$ cat config.mk
export PLATFORM = ihp-sg13g2
export DESIGN_NAME = mem_arbiter
export DESIGN_NICKNAME = d
export VERILOG_FILES = /design/src/rtl/cpu_types_pkg.sv /design/src/rtl/rr_pick.sv /design/src/rtl/mem_arbiter.sv
export SDC_FILE = /design/constraint.sdc
export NUM_CORES = 1
export LEC_CHECK = 0
export BUFFER_PORTS_ARGS = -buffer_cell sg13g2_buf_2
export CAP_MARGIN = 20
export CORE_MARGIN = 20
export CORE_UTILIZATION = 32
export DETAILED_ROUTE_END_ITERATION = 16
export HOLD_SLACK_MARGIN = 0.12
export PLACE_DENSITY = 0.7
export SYNTH_ARGS = -nofsm -noshare
export SYNTH_HDL_FRONTEND = slang
export SYNTH_SLANG_ARGS = --single-unit
$ cat constraint.sdc
create_clock -name CLK -period 2.3 [get_ports CLK]
set_input_delay 0 -clock CLK [delete_from_list [all_inputs] [get_ports CLK]]
set_output_delay 0 -clock CLK [all_outputs]
set_load 0.005 [all_outputs]
$ cat src/rtl/cpu_types_pkg.sv
// Shared types and defaults for the memory arbiter slice.
// Optional feature macro used by the arbiter files: MEM_ARB_DPRIO_EN.
package cpu_types_pkg;

  typedef logic [31:0] word_t;

  typedef enum logic {IDLE, ACCESS} arb_state_t;

  localparam int MEM_ARB_NREQ = 4;
  localparam int MEM_ARB_BLK  = 2;

  // Index width for a field that must address n entries, never narrower than one bit
  function automatic int idxWidth(input int n);
    return (n > 1) ? $clog2(n) : 1;
  endfunction

endpackage

$ cat src/rtl/rr_pick.sv
// Round-robin winner selection for the memory arbiter.
// With MEM_ARB_DPRIO_EN defined, requesters in prioMask_i beat all others;
// round-robin order still applies inside whichever group wins.
module rr_pick
  import cpu_types_pkg::*;
#(
  parameter  int N_REQ = MEM_ARB_NREQ,
  localparam int PTR_W = idxWidth(N_REQ)
) (
`ifdef MEM_ARB_DPRIO_EN
  input  logic [N_REQ-1:0] prioMask_i,
`endif
  input  logic [N_REQ-1:0] req_i,
  input  logic [PTR_W-1:0] ptr_i,
  output logic [N_REQ-1:0] winner_o,
  output logic [PTR_W-1:0] winIdx_o,
  output logic             anyReq_o
);

  logic [N_REQ-1:0] pool;
  logic             found;
  int               cand;

  // Narrow the candidate pool to the priority group whenever that group is asking
  always_comb begin
`ifdef MEM_ARB_DPRIO_EN
    pool = ((req_i & prioMask_i) != '0) ? (req_i & prioMask_i) : req_i;
`else
    pool = req_i;
`endif
  end

  // Scan upward from the pointer with wrap-around and keep the first requester found
  always_comb begin
    winner_o = '0;
    winIdx_o = '0;
    found    = 1'b0;
    cand     = 0;
    for (int i = 0; i < N_REQ; i++) begin
      cand = int'(ptr_i) + i;
      if (cand >= N_REQ) cand = cand - N_REQ;
      if (!found && pool[PTR_W'(cand)]) begin
        found                     = 1'b1;
        winner_o[PTR_W'(cand)]    = 1'b1;
        winIdx_o                  = PTR_W'(cand);
      end
    end
  end

  assign anyReq_o = |req_i;

endmodule

$ cat src/rtl/mem_arbiter.sv
// Shares the single RAM port among N_REQ cache requesters, one fixed-length
// burst of BLK_WORDS words at a time, granted in round-robin order.
// Optional feature macro: MEM_ARB_DPRIO_EN (dcache requests, odd indices, win over icache).
module mem_arbiter
  import cpu_types_pkg::*;
#(
  parameter  int N_REQ     = MEM_ARB_NREQ,
  parameter  int BLK_WORDS = MEM_ARB_BLK,
  localparam int IDX_W     = idxWidth(BLK_WORDS),
  localparam int PTR_W     = idxWidth(N_REQ)
) (
  input  logic                   CLK,
  input  logic                   RST,
  input  logic [N_REQ-1:0]       req,
  input  logic [N_REQ-1:0]       wen,
  input  logic [N_REQ-1:0][31:0] addr,
  input  logic [N_REQ-1:0][31:0] wdata,
  input  logic                   ram_ready,
  input  word_t                  ram_rdata,
  output logic [N_REQ-1:0]       gnt,
  output logic [IDX_W-1:0]       word_idx,
  output logic [N_REQ-1:0]       word_ack,
  output logic [N_REQ-1:0]       done,
  output word_t                  rdata,
  output word_t                  ramaddr,
  output logic                   ramren,
  output logic                   ramwen,
  output word_t                  ramstore
);

  arb_state_t       state_q, state_d;
  logic [N_REQ-1:0] gnt_q, gnt_d;
  logic [PTR_W-1:0] gIdx_q, gIdx_d;
  logic [IDX_W-1:0] cnt_q, cnt_d;
  logic [PTR_W-1:0] ptr_q, ptr_d;

  logic [N_REQ-1:0] winner;
  logic [PTR_W-1:0] winIdx;
  logic             anyReq;
  logic             lastWord;
  logic [PTR_W-1:0] nextPtr;
  logic             active;
  logic             unusedAddrLow;

  // Byte-offset bits of the burst addresses are ignored; the RAM is word addressed
  assign unusedAddrLow = ^addr;

  assign lastWord = (cnt_q == IDX_W'(BLK_WORDS - 1));
  assign nextPtr  = (gIdx_q == PTR_W'(N_REQ - 1)) ? '0 : gIdx_q + 1'b1;
  assign active   = (state_q == ACCESS);

`ifdef MEM_ARB_DPRIO_EN
  logic [N_REQ-1:0] dcacheMask;

  // Odd requester indices are the dcaches
  always_comb begin
    dcacheMask = '0;
    for (int i = 1; i < N_REQ; i += 2) dcacheMask[i] = 1'b1;
  end
`endif

  rr_pick #(.N_REQ(N_REQ)) picker (
`ifdef MEM_ARB_DPRIO_EN
    .prioMask_i (dcacheMask),
`endif
    .req_i      (req),
    .ptr_i      (ptr_q),
    .winner_o   (winner),
    .winIdx_o   (winIdx),
    .anyReq_o   (anyReq)
  );

  // State, grant, word counter and round-robin pointer registers
  always_ff @(posedge CLK) begin
    if (RST) begin
      state_q <= IDLE;
      gnt_q   <= '0;
      gIdx_q  <= '0;
      cnt_q   <= '0;
      ptr_q   <= '0;
    end else begin
      state_q <= state_d;
      gnt_q   <= gnt_d;
      gIdx_q  <= gIdx_d;
      cnt_q   <= cnt_d;
      ptr_q   <= ptr_d;
    end
  end

  // Grant on any request; leave ACCESS on the last word (advancing the pointer) or on abort
  always_comb begin
    state_d = state_q;
    gnt_d   = gnt_q;
    gIdx_d  = gIdx_q;
    cnt_d   = cnt_q;
    ptr_d   = ptr_q;
    case (state_q)
      IDLE: begin
        if (anyReq) begin
          state_d = ACCESS;
          gnt_d   = winner;
          gIdx_d  = winIdx;
          cnt_d   = '0;
        end
      end
      ACCESS: begin
        if (ram_ready && lastWord) begin
          state_d = IDLE;
          gnt_d   = '0;
          cnt_d   = '0;
          ptr_d   = nextPtr;
        end else if (!req[gIdx_q]) begin
          state_d = IDLE;
          gnt_d   = '0;
          cnt_d   = '0;
        end else if (ram_ready) begin
          cnt_d = cnt_q + 1'b1;
        end
      end
      default: state_d = IDLE;
    endcase
  end

  // RAM request signals and per-requester handshakes for the granted burst
  always_comb begin
    gnt      = gnt_q;
    word_idx = cnt_q;
    rdata    = ram_rdata;
    ramren   = active & ~wen[gIdx_q];
    ramwen   = active & wen[gIdx_q];
    ramaddr  = active ? {addr[gIdx_q][31:2] + 30'(cnt_q), 2'b00} : '0;
    ramstore = active ? wdata[gIdx_q] : '0;
    word_ack = ram_ready ? gnt_q : '0;
    done     = (ram_ready && lastWord) ? gnt_q : '0;
  end

endmodule

==> reports/summary.txt, run 1 <==
Die area: 31500 µm²
Site Rows: 35
Top post-synthesis cells by area: mux4_1 (40%), and2_1 (8.4%), buf_1 (7.4%)
Commonest non-fill, non-tap cell in the layout: buf_2
Tap cells: 0
Horiz. Die Dim: 178 µm
Nets: 1044
Tightest Pin Transition: 0.382 ns
Synth warnings: 1
CTS Sinks: 8
Worst flop-to-flop path endpoint: gnt[1]
Outcome: finished clean
Worst Path Required: 2.30 ns
Syn Inst Count: 396
GRT Metal2 Usage: 0.225
Placed Cells: 705
Worst reg-to-reg setup slack: 0.42 ns
Die span in y: 178 µm
DP HPWL: 21900 µm
Initial DRT Pass Iterations: 4
First-pass GRT wire length: 36300 µm
Crit path time final: 2.12 ns
RSZ-0062 raised after global routing: no
Setup crit start kind: flop
DR WL/cell: 35.4 µm
Share of cells above drive strength 1: 0.464
Post-CTS Setup Inserts: 0
Metal4 Use GR: 0.000579
TritonCTS clock tree: built
Antenna violations before repair: 0
Worst-Skew Late Latency: 0.17 ns
Critical Path Fanout Max: 8
Final setup violation count: 0
Most frequent cells in the layout: buf_2 (335), mux4_1 (63), and2_1 (56)
Slew HR: 0.848
Hold WC Path Type: in -> reg
Most Crowded Layer GR: Metal2
Yosys top cell area share: 0.397
GR Util Metal3: 0.196
H-tree Lvls: 1
Initial Utilization: 0.333
Non-Filler Instances: 743
Num ports: 410
R2R cell count: 9
Overall routing resource usage: 0.105
Antenna-violating nets left: 0
Maximum clock frequency: 0.472 GHz
DR vias: 4217
Worst hold slack: 0.157 ns
Largest net degree at the start of global routing: 9
DRT iter0 DRCs: 237
Cell taking the most area after synthesis: mux4_1
Period utilization: 0.922
Detailed Route WL: 26300 µm
Fill cell count: 1062
Worst R2R Start: gIdx_q[1]
Setup crit end kind: primary output
Drt drc: 0
Arrival time worst endpoint: 2.12 ns
Distinct cells, synth: 33
Maximum VDD drop: 0.00125 V
CTS Buffer Depth: 2
# port buffers: 329
Core Box Area: 18200 µm²
Max Cap Violations: 0
Max-fanout violation count: 0
Routability cong.: 0.696
Syn-to-layout area delta: 53.7%
Clk root buf: buf_4
Tot Pwr: 0.944 mW
Antenna diodes: 0
Post-Syn Area: 6050 µm²
Avg Cell Area, Syn: 15.3 µm²
Number of global-route vias before repair: 4444
Fin. Hold Viols: 0
GR Overflow Total: 0
CTS Buf Count: 3
Main synth FF type: dfrbpq_1
Synthesized flop and latch total: 8
Sequential share of the synthesized area: 0.0648
DR vias/cell: 5.68
CP Class: reg -> out
Setup TNS: 0 ns
Clk pin slew, worst setup/hold paths: 0.04 ns
Max Slew Vio Count: 0
Worst hold path depth: 4
Leakage Power: 623 nW
Cell Pwr Density: 102 nW/µm²
Worst Skew: 0.00393 ns
WHS Endpoint: gnt[0]
Worst hold start: req[3]
[what timing repair did]
action,in CTS,in global routing
endpoints found under the setup margin,0,4
hold buffers,35,0
gates resized for setup,0,1
endpoints found under the hold margin,40,0
[state kept, by name, indices dropped and copies added (netlist names)]
name	count
word_idx	1
gnt	2
active	1
gIdx_q	2
ptr_q	2
[critical path: stages (launching register included)]
cell	delay, ns
dfrbpq_1	0.28
buf_1	0.25
buf_1	0.17
mux4_1	0.18
and4_1	0.17
nand3_1	0.22
buf_1	0.19
nor4_1	0.20
mux2_1	0.21
buf_2	0.09
[logic make-up after synthesis]
logic type	after synthesis	synth area share
simple gates	164	0.255
buf+inv	97	0.151
mux	83	0.457
compound gates	35	0.0540
flops	8	0.0648
xor+xnor	7	0.0168
other cells	2	0.00240
[cell usage after synthesis (all sizes together) (6+ instances only)]
cell	n
nor4	9
dfrbpq	8
o21ai	11
nand3	8
and2	56
mux4	63
nand2	11
a21oi	20
nand2b	7
inv	16
nand4	6
buf	81
nor2	34
nor3	13
xnor2	7
mux2	20
[metrics by stage]
stage / instance area [µm²] / utilization / setup WS [ns]
after global routing: 9300 / 0.512 / 0.0455
after CTS: 9300 / 0.512 / 0.107
after global placement: 8680 / 0.478 / 0.330
final: 9300 / 0.512 / 0.179
after floorplan: 6150 / - / 0.888
after detailed placement: 8680 / 0.478 / 0.278
[worst max-delay path by stage]
stage / startpoint / cells past startpoint / endpoint / slack (ns)
detailed placement: gIdx_q[0] / 9 / ramaddr[31] / 0.28
global placement: gIdx_q[0] / 9 / ramaddr[31] / 0.33
global route: gIdx_q[1] / 9 / ramaddr[25] / 0.05
finish: gIdx_q[1] / 9 / ramaddr[25] / 0.18
CTS: gIdx_q[0] / 9 / ramaddr[31] / 0.11
floorplan: gIdx_q[0] / 9 / ramaddr[28] / 0.89
[power breakdown]
group	internal, mW	switching (mW)	total (mW)
Sequential	0.196	0.00778	0.204
Combinational	0.399	0.261	0.661
Clock	0.0477	0.0318	0.0799
[final cells by class]
class | count | area (µm²) | area share
clock buffer | 3 | 43.5 | 0.00468
inverter | 16 | 87.1 | 0.00937
multi-input combinational | 289 | 4730 | 0.509
sequential | 8 | 394 | 0.0423
tie | 16 | 116 | 0.0125
timing repair buffer | 411 | 3920 | 0.422
[per-layer routing]
| metal | wire (µm) | vias to the layer above |
|---|---|---|
| Metal1 | - | 2162 |
| Metal2 | 11700 | 1953 |
| Metal3 | 14100 | 102 |
| Metal4 | 448 | 0 |
| Metal5 | 0 | - |
No activity file was read; power rests on OpenSTA's default activity.
==> run 2, diff against run 1 <==
--- a/config.mk
+++ b/config.mk
@@ -6,4 +6,5 @@
 export NUM_CORES = 1
 export LEC_CHECK = 0
+export ABC_AREA = 1
 export BUFFER_PORTS_ARGS = -buffer_cell sg13g2_buf_2
 export CAP_MARGIN = 20
@@ -12,6 +13,7 @@
 export DETAILED_ROUTE_END_ITERATION = 16
 export HOLD_SLACK_MARGIN = 0.12
-export PLACE_DENSITY = 0.7
+export PLACE_DENSITY = 0.67
 export SYNTH_ARGS = -nofsm -noshare
 export SYNTH_HDL_FRONTEND = slang
+export SYNTH_HIERARCHICAL = 1
 export SYNTH_SLANG_ARGS = --single-unit
==> constraint.sdc (replaced) <==
create_clock -name CLK -period 2.3 [get_ports CLK]
set_input_delay 0 -clock CLK [delete_from_list [all_inputs] [get_ports CLK]]
set_output_delay 0 -clock CLK [all_outputs]
set_load 0.02 [all_outputs]
==> reports/summary.txt, run 2 <==
Outcome: finished clean
Num ports: 410
Reg area: 492 µm²
Nets: 1469
# port buffers: 335
CP Cell Sequence: buf_8 > nor2_1 > nor2b_1 > nand2_2 > a21oi_2 > nand4_1 > nor3_2 > nand4_1 > nor3_2 > nand4_1 > buf_4 > nor3_2 > nand4_1 > nor3_2 > nand3_1 > nand2_1 > nor2b_2 > buf_2
Worst-Skew Late Latency: 0.12 ns
Setup crit end kind: primary output
Main synth FF type: dfrbpq_1
Cell Pwr Density: 131 nW/µm²
Clk root buf: buf_8
RSZ-0062 raised after global routing: yes
DR vias: 6086
Max reg flops: 4
Site Rows: 37
Syn-to-layout area delta: 57.8%
Final setup violation count: 0
Tightest Pin Transition: 0.268 ns
Initial Utilization: 0.333
Worst hold slack: 0.198 ns
Worst Skew: 0.000918 ns
List of most frequent post-synthesis cells: a21oi_1 (130), inv_1 (113), o21ai_1 (103)
TritonCTS clock tree: built
Most frequent cells in the layout: buf_2 (345), a21oi_1 (130), inv_1 (112)
Top post-synthesis cells by area: a21oi_1 (17%), o21ai_1 (14%), nand2b_1 (11%)
Number of global-route vias before repair: 6009
Die span in y: 185 µm
Setup crit start kind: flop
Max Slew Vio Count: 0
DR WL/cell: 25.5 µm
Fin area: 10700 µm²
Synthesized flop and latch total: 10
Most frequent cell after synthesis: a21oi_1
Slowest stage delay, CP: 0.22 ns
Initial DRT Pass Iterations: 5
Horiz. Die Dim: 185 µm
Tap cells: 0
Cell Area, Placed: 9930 µm²
Final Util: 0.526
Largest net degree at the start of global routing: 9
Commonest non-fill, non-tap cell in the layout: buf_2
CTS Sinks: 10
Metal4 routed WL: 1370 µm
Crit path time final: 2.28 ns
Tot Pwr: 1.39 mW
Maximum VDD drop: 0.00168 V
Fin. Hold Viols: 0
Fill cell count: 1329
Metal3 Routed Length: 12800 µm
Sequential share of the synthesized area: 0.0725
CP Class: reg -> out
Syn Inst Count: 760
Cell taking the most area after synthesis: a21oi_1
Footprint of the multi-input gates: 4840 µm²
Post-Syn Area: 6760 µm²
Share of cells above drive strength 1: 0.321
Max Cap Violations: 0
Critical Path Fanout Max: 8
DP HPWL: 24500 µm
Maximum clock frequency: 0.438 GHz
Distinct cells, synth: 30
Avg Cell Area, Syn: 8.89 µm²
Die area: 34300 µm²
GR Overflow Total: 0
CTS Buf Count: 3
Clk pin slew, worst setup/hold paths: 0.02 ns
Overall routing resource usage: 0.109
Antenna diodes: 0
Antenna-violating nets left: 0
H-tree Lvls: 1
DRT iter0 DRCs: 272
Worst Path Required: 2.30 ns
Detailed Route WL: 29800 µm
Yosys top cell area share: 0.175
First-pass GRT wire length: 42200 µm
DR vias/cell: 5.21
Synth warnings: 4
CTS Buffer Depth: 2
Wl on Metal2: 15500 µm
Slew HR: 0.893
Leakage Power: 656 nW
Antenna violations before repair: 0
Core Box Area: 20300 µm²
Arrival time worst endpoint: 2.28 ns
Critical path's slowest cell: dfrbpq_2
Period utilization: 0.992
Drt drc: 0
Max-fanout violation count: 0
Routability cong.: 0.613
Hold WC Path Type: in -> reg
-- run 2: cell count changes in the layout (fill, tap and decap cells not counted), sizes merged, moves of 63 or more --
cell	previous run	this run
mux4	63	0
a21oi	20	131
o21ai	11	103
nand2	11	77
buf	379	451
inv	16	116
nand2b	7	79
-- run 2: what timing repair did --
action,CTS,global route
setup buffers,2,6
gates resized for setup,6,8
setup endpoints to repair,5,9
hold buffers,34,0
endpoints found under the hold margin,39,0
pin swaps,1,3
-- run 2: worst max-delay path, delay by kind of cell (launching register included) --
| family | cells | cell delay, ns |
|---|---|---|
| and+or+nand+nor | 14 | 1.54 |
| buffers and inverters | 3 | 0.32 |
| DFF | 1 | 0.22 |
| AOI/OAI and AO/OA | 1 | 0.08 |
-- run 2: cells by family after synthesis --
logic type,count (synthesis),share of synthesized area
other,3,0.00322
AO/OA/AOI/OAI,240,0.325
flip-flops,10,0.0725
AND/OR/NAND/NOR,298,0.378
XOR/XNOR,3,0.00645
multiplexers,2,0.00537
buffers and inverters,204,0.210
-- run 2: cell type report --
cell class                      instances  share of cell area
Sequential cell                        10              0.0461
Tie cell                               14             0.00953
Clock buffer                            3             0.00664
Multi-Input combinational cell        543               0.454
Inverter                              116              0.0606
Timing Repair Buffer                  482               0.423
-- run 2: report_power, final --
group / switching, mW / internal [mW]
sequential: 0.00714 / 0.250
clock: 0.0430 / 0.0959
combinational: 0.557 / 0.441
-- run 2: worst paths after layout --
path | start | end | slack [ns] | depth (start not counted)
max | gIdx_q[0] | ramaddr[31] | 0.02 | 18
min | req[2] | active | 0.20 | 5
max reg2reg | ptr_q[0] | gIdx_q[1] | 0.98 | 11
min reg2reg | gnt[1] | gnt[1] | 0.33 | 2
-- run 2: metrics by stage --
| stage | worst slack, ns | cells | TNS (ns) |
|---|---|---|---|
| after floorplan | 0.0970 | 771 | 0 |
| after global placement | 0.0764 | 1123 | 0 |
| after detailed placement | 0.0365 | 1123 | 0 |
| after CTS | -0.0210 | 1162 | -0.0210 |
| after global routing | -0.204 | 1168 | -1.05 |
| final | 0.0173 | 1168 | 0 |
-- run 2: per-layer routing --
layer | GRT usage | vias to the layer above | share of wire
Metal5 | 0 | - | 0
Metal4 | 0.00158 | 0 | 0.046
Metal3 | 0.167 | 168 | 0.43
Metal2 | 0.280 | 2688 | 0.52
Metal1 | - | 3230 | -
==> run 3, diff against run 2 <==
- CORE_ASPECT_RATIO: default -> 1.25
- REMOVE_ABC_BUFFERS: default -> 1
==> reports/summary.txt, run 3 (synthesis gave the netlist of run 2 again) <==
Reg power frac: 0.186
H-tree Lvls: 1
CP Cell Sequence: buf_2 > nor2_1 > nor2b_1 > nand2_2 > a21oi_2 > nand4_1 > nor3_2 > nand4_1 > buf_2 > nor3_2 > nand4_1 > nor3_2 > nand4_1 > buf_1 > nor3_2 > nor2b_1 > nor3_1 > buf_2
DP HPWL: 25300 µm
Antenna-violating nets left: 0
Worst-Skew Late Latency: 0.12 ns
Worst R2R Start: gIdx_q[0]
Crit-path leading delay family: simple AND/OR/NAND/NOR gates
Slew HR: 0.882
DR vias: 6226
DR WL/cell: 26.4 µm
Horiz. Die Dim: 170 µm
Clock power frac: 0.100
GR Overflow Total: 0
Tap cells: 0
Setup ws final: -0.0510 ns
Critical Path Fanout Max: 6
Worst flop-to-flop path endpoint: gnt[0]
Max reg flops: 4
GR Util Metal3: 0.184
Cell Area, Placed: 9800 µm²
Site Rows: 42
# port buffers: 335
Number of global-route vias before repair: 5871
Core Box Area: 20600 µm²
Metal4 Use GR: 0
Fin area: 10700 µm²
Maximum VDD drop: 0.00229 V
Final Util: 0.519
Routability cong.: 0.630
Tot Pwr: 1.38 mW
Hold WC Path Type: in -> reg
CTS Sinks: 10
Worst reg-to-reg setup slack: 0.63 ns
Reg area: 492 µm²
CTS Buffer Depth: 2
Leakage Power: 669 nW
Worst Skew: 0.000364 ns
Drt drc: 0
Critical path's slowest cell: dfrbpq_2
Nets: 1467
RSZ-0062 raised after global routing: yes
Slowest stage delay, CP: 0.23 ns
Footprint of the multi-input gates: 4880 µm²
DR vias/cell: 5.34
Setup crit start kind: flop
Psw: 0.604 mW
Share of cells above drive strength 1: 0.328
Clk pin slew, worst setup/hold paths: 0.02 ns
Die span in y: 202 µm
Fin. Hold Viols: 0
Commonest non-fill, non-tap cell in the layout: buf_2
Arrival time worst endpoint: 2.35 ns
Initial DRT Pass Iterations: 4
Antenna diodes: 0
Syn-to-layout area delta: 58.2%
TritonCTS clock tree: built
Cell-internal power: 0.780 mW
R2R cell count: 11
Setup crit end kind: primary output
Most frequent cells in the layout: buf_2 (343), a21oi_1 (130), inv_1 (112)
Max Slew Vio Count: 0
Fill cell count: 1376
Combinational power share: 0.714
WP depth: 18
First-pass GRT wire length: 43500 µm
Max Cap Violations: 0
Cell Pwr Density: 130 nW/µm²
Detailed Route WL: 30800 µm
Period utilization: 1.02
Die area: 34400 µm²
Failing checks: setup timing
Setup crit start: gIdx_q[0]
CP bufs+invs: 4
GRT Metal2 Usage: 0.279
CP Class: reg -> out
Sw frac: 0.436
Tightest Pin Transition: 0.297 ns
Overall routing resource usage: 0.113
Crit path time final: 2.35 ns
Setup TNS: -0.184 ns
Outcome: finished with violations
Antenna violations before repair: 0
CTS Buf Count: 3
Final setup violation count: 7
Worst Path Required: 2.30 ns
CP endpoint: ramaddr[28]
DRT iter0 DRCs: 264
Initial Utilization: 0.328
Max-fanout violation count: 0
Num ports: 410
Largest net degree at the start of global routing: 9
Maximum clock frequency: 0.425 GHz
Most Crowded Layer GR: Metal2
Clk root buf: buf_8
## run 3: cell count changes in the layout (fill, tap and decap cells not counted), sizes merged
| cell | change |
|---|---|
| buf | -2 |
## run 3: worst min path at each step
stage / start / endpoint / depth (start not counted) / slack (ns)
2_1_floorplan: ram_rdata[0] / rdata[0] / 0 / 0
3_3_place_gp: ram_rdata[2] / rdata[2] / 0 / 0.0005
3_5_place_dp: ram_rdata[2] / rdata[2] / 0 / 0.0005
4_1_cts: req[2] / active / 5 / 0.20
5_1_grt: req[2] / active / 5 / 0.21
6_report: req[2] / active / 5 / 0.21
## run 3: layout make-up
type,count,area share
clock buffers,3,0.00662
inverters,116,0.0604
multi-input cells,543,0.457
flip-flops and latches,10,0.0460
tie cells,14,0.00951
repair buffers,480,0.421
## run 3: stage by stage
stage,setup WS (ns),instances,hold slack [ns]
final,-0.0510,1166,0.208
after global routing,-0.286,1166,0.215
after global placement,0.0207,1113,0.000530
after detailed placement,-0.0618,1113,0.000530
after CTS,-0.0873,1163,0.199
after floorplan,-1.84,683,0
## run 3: power groups by stage
stage          clock (mW)  combinational, mW  sequential (mW)
2_1_floorplan           0              0.469            0.292
3_3_place_gp            0              0.886            0.259
3_5_place_dp            0              0.890            0.260
4_1_cts             0.141              0.967            0.258
5_1_grt             0.148               1.08            0.259
6_report            0.138              0.988            0.258
## run 3: routing by layer
layer   vias up  part of all wire  wire, µm
Metal5        -            0.0038       117
Metal4        4             0.025       780
Metal3      158              0.45     14000
Metal2     2839              0.52     15900
Metal1     3225                 -         -
## run 3: timing repair
action | in CTS | in global routing
gates resized for setup | 16 | 13
pin swaps | 4 | 3
hold buffers | 34 | 0
endpoints found under the setup margin | 12 | 26
setup buffers | 13 | 7
hold endpoints to repair | 39 | 0
## run 3: worst min-delay path, cell delays in order
cell and delay (ns):
buf_2 0.07, inv_1 0.04, o21ai_1 0.06, nand4_1 0.06
a21oi_1 0.06
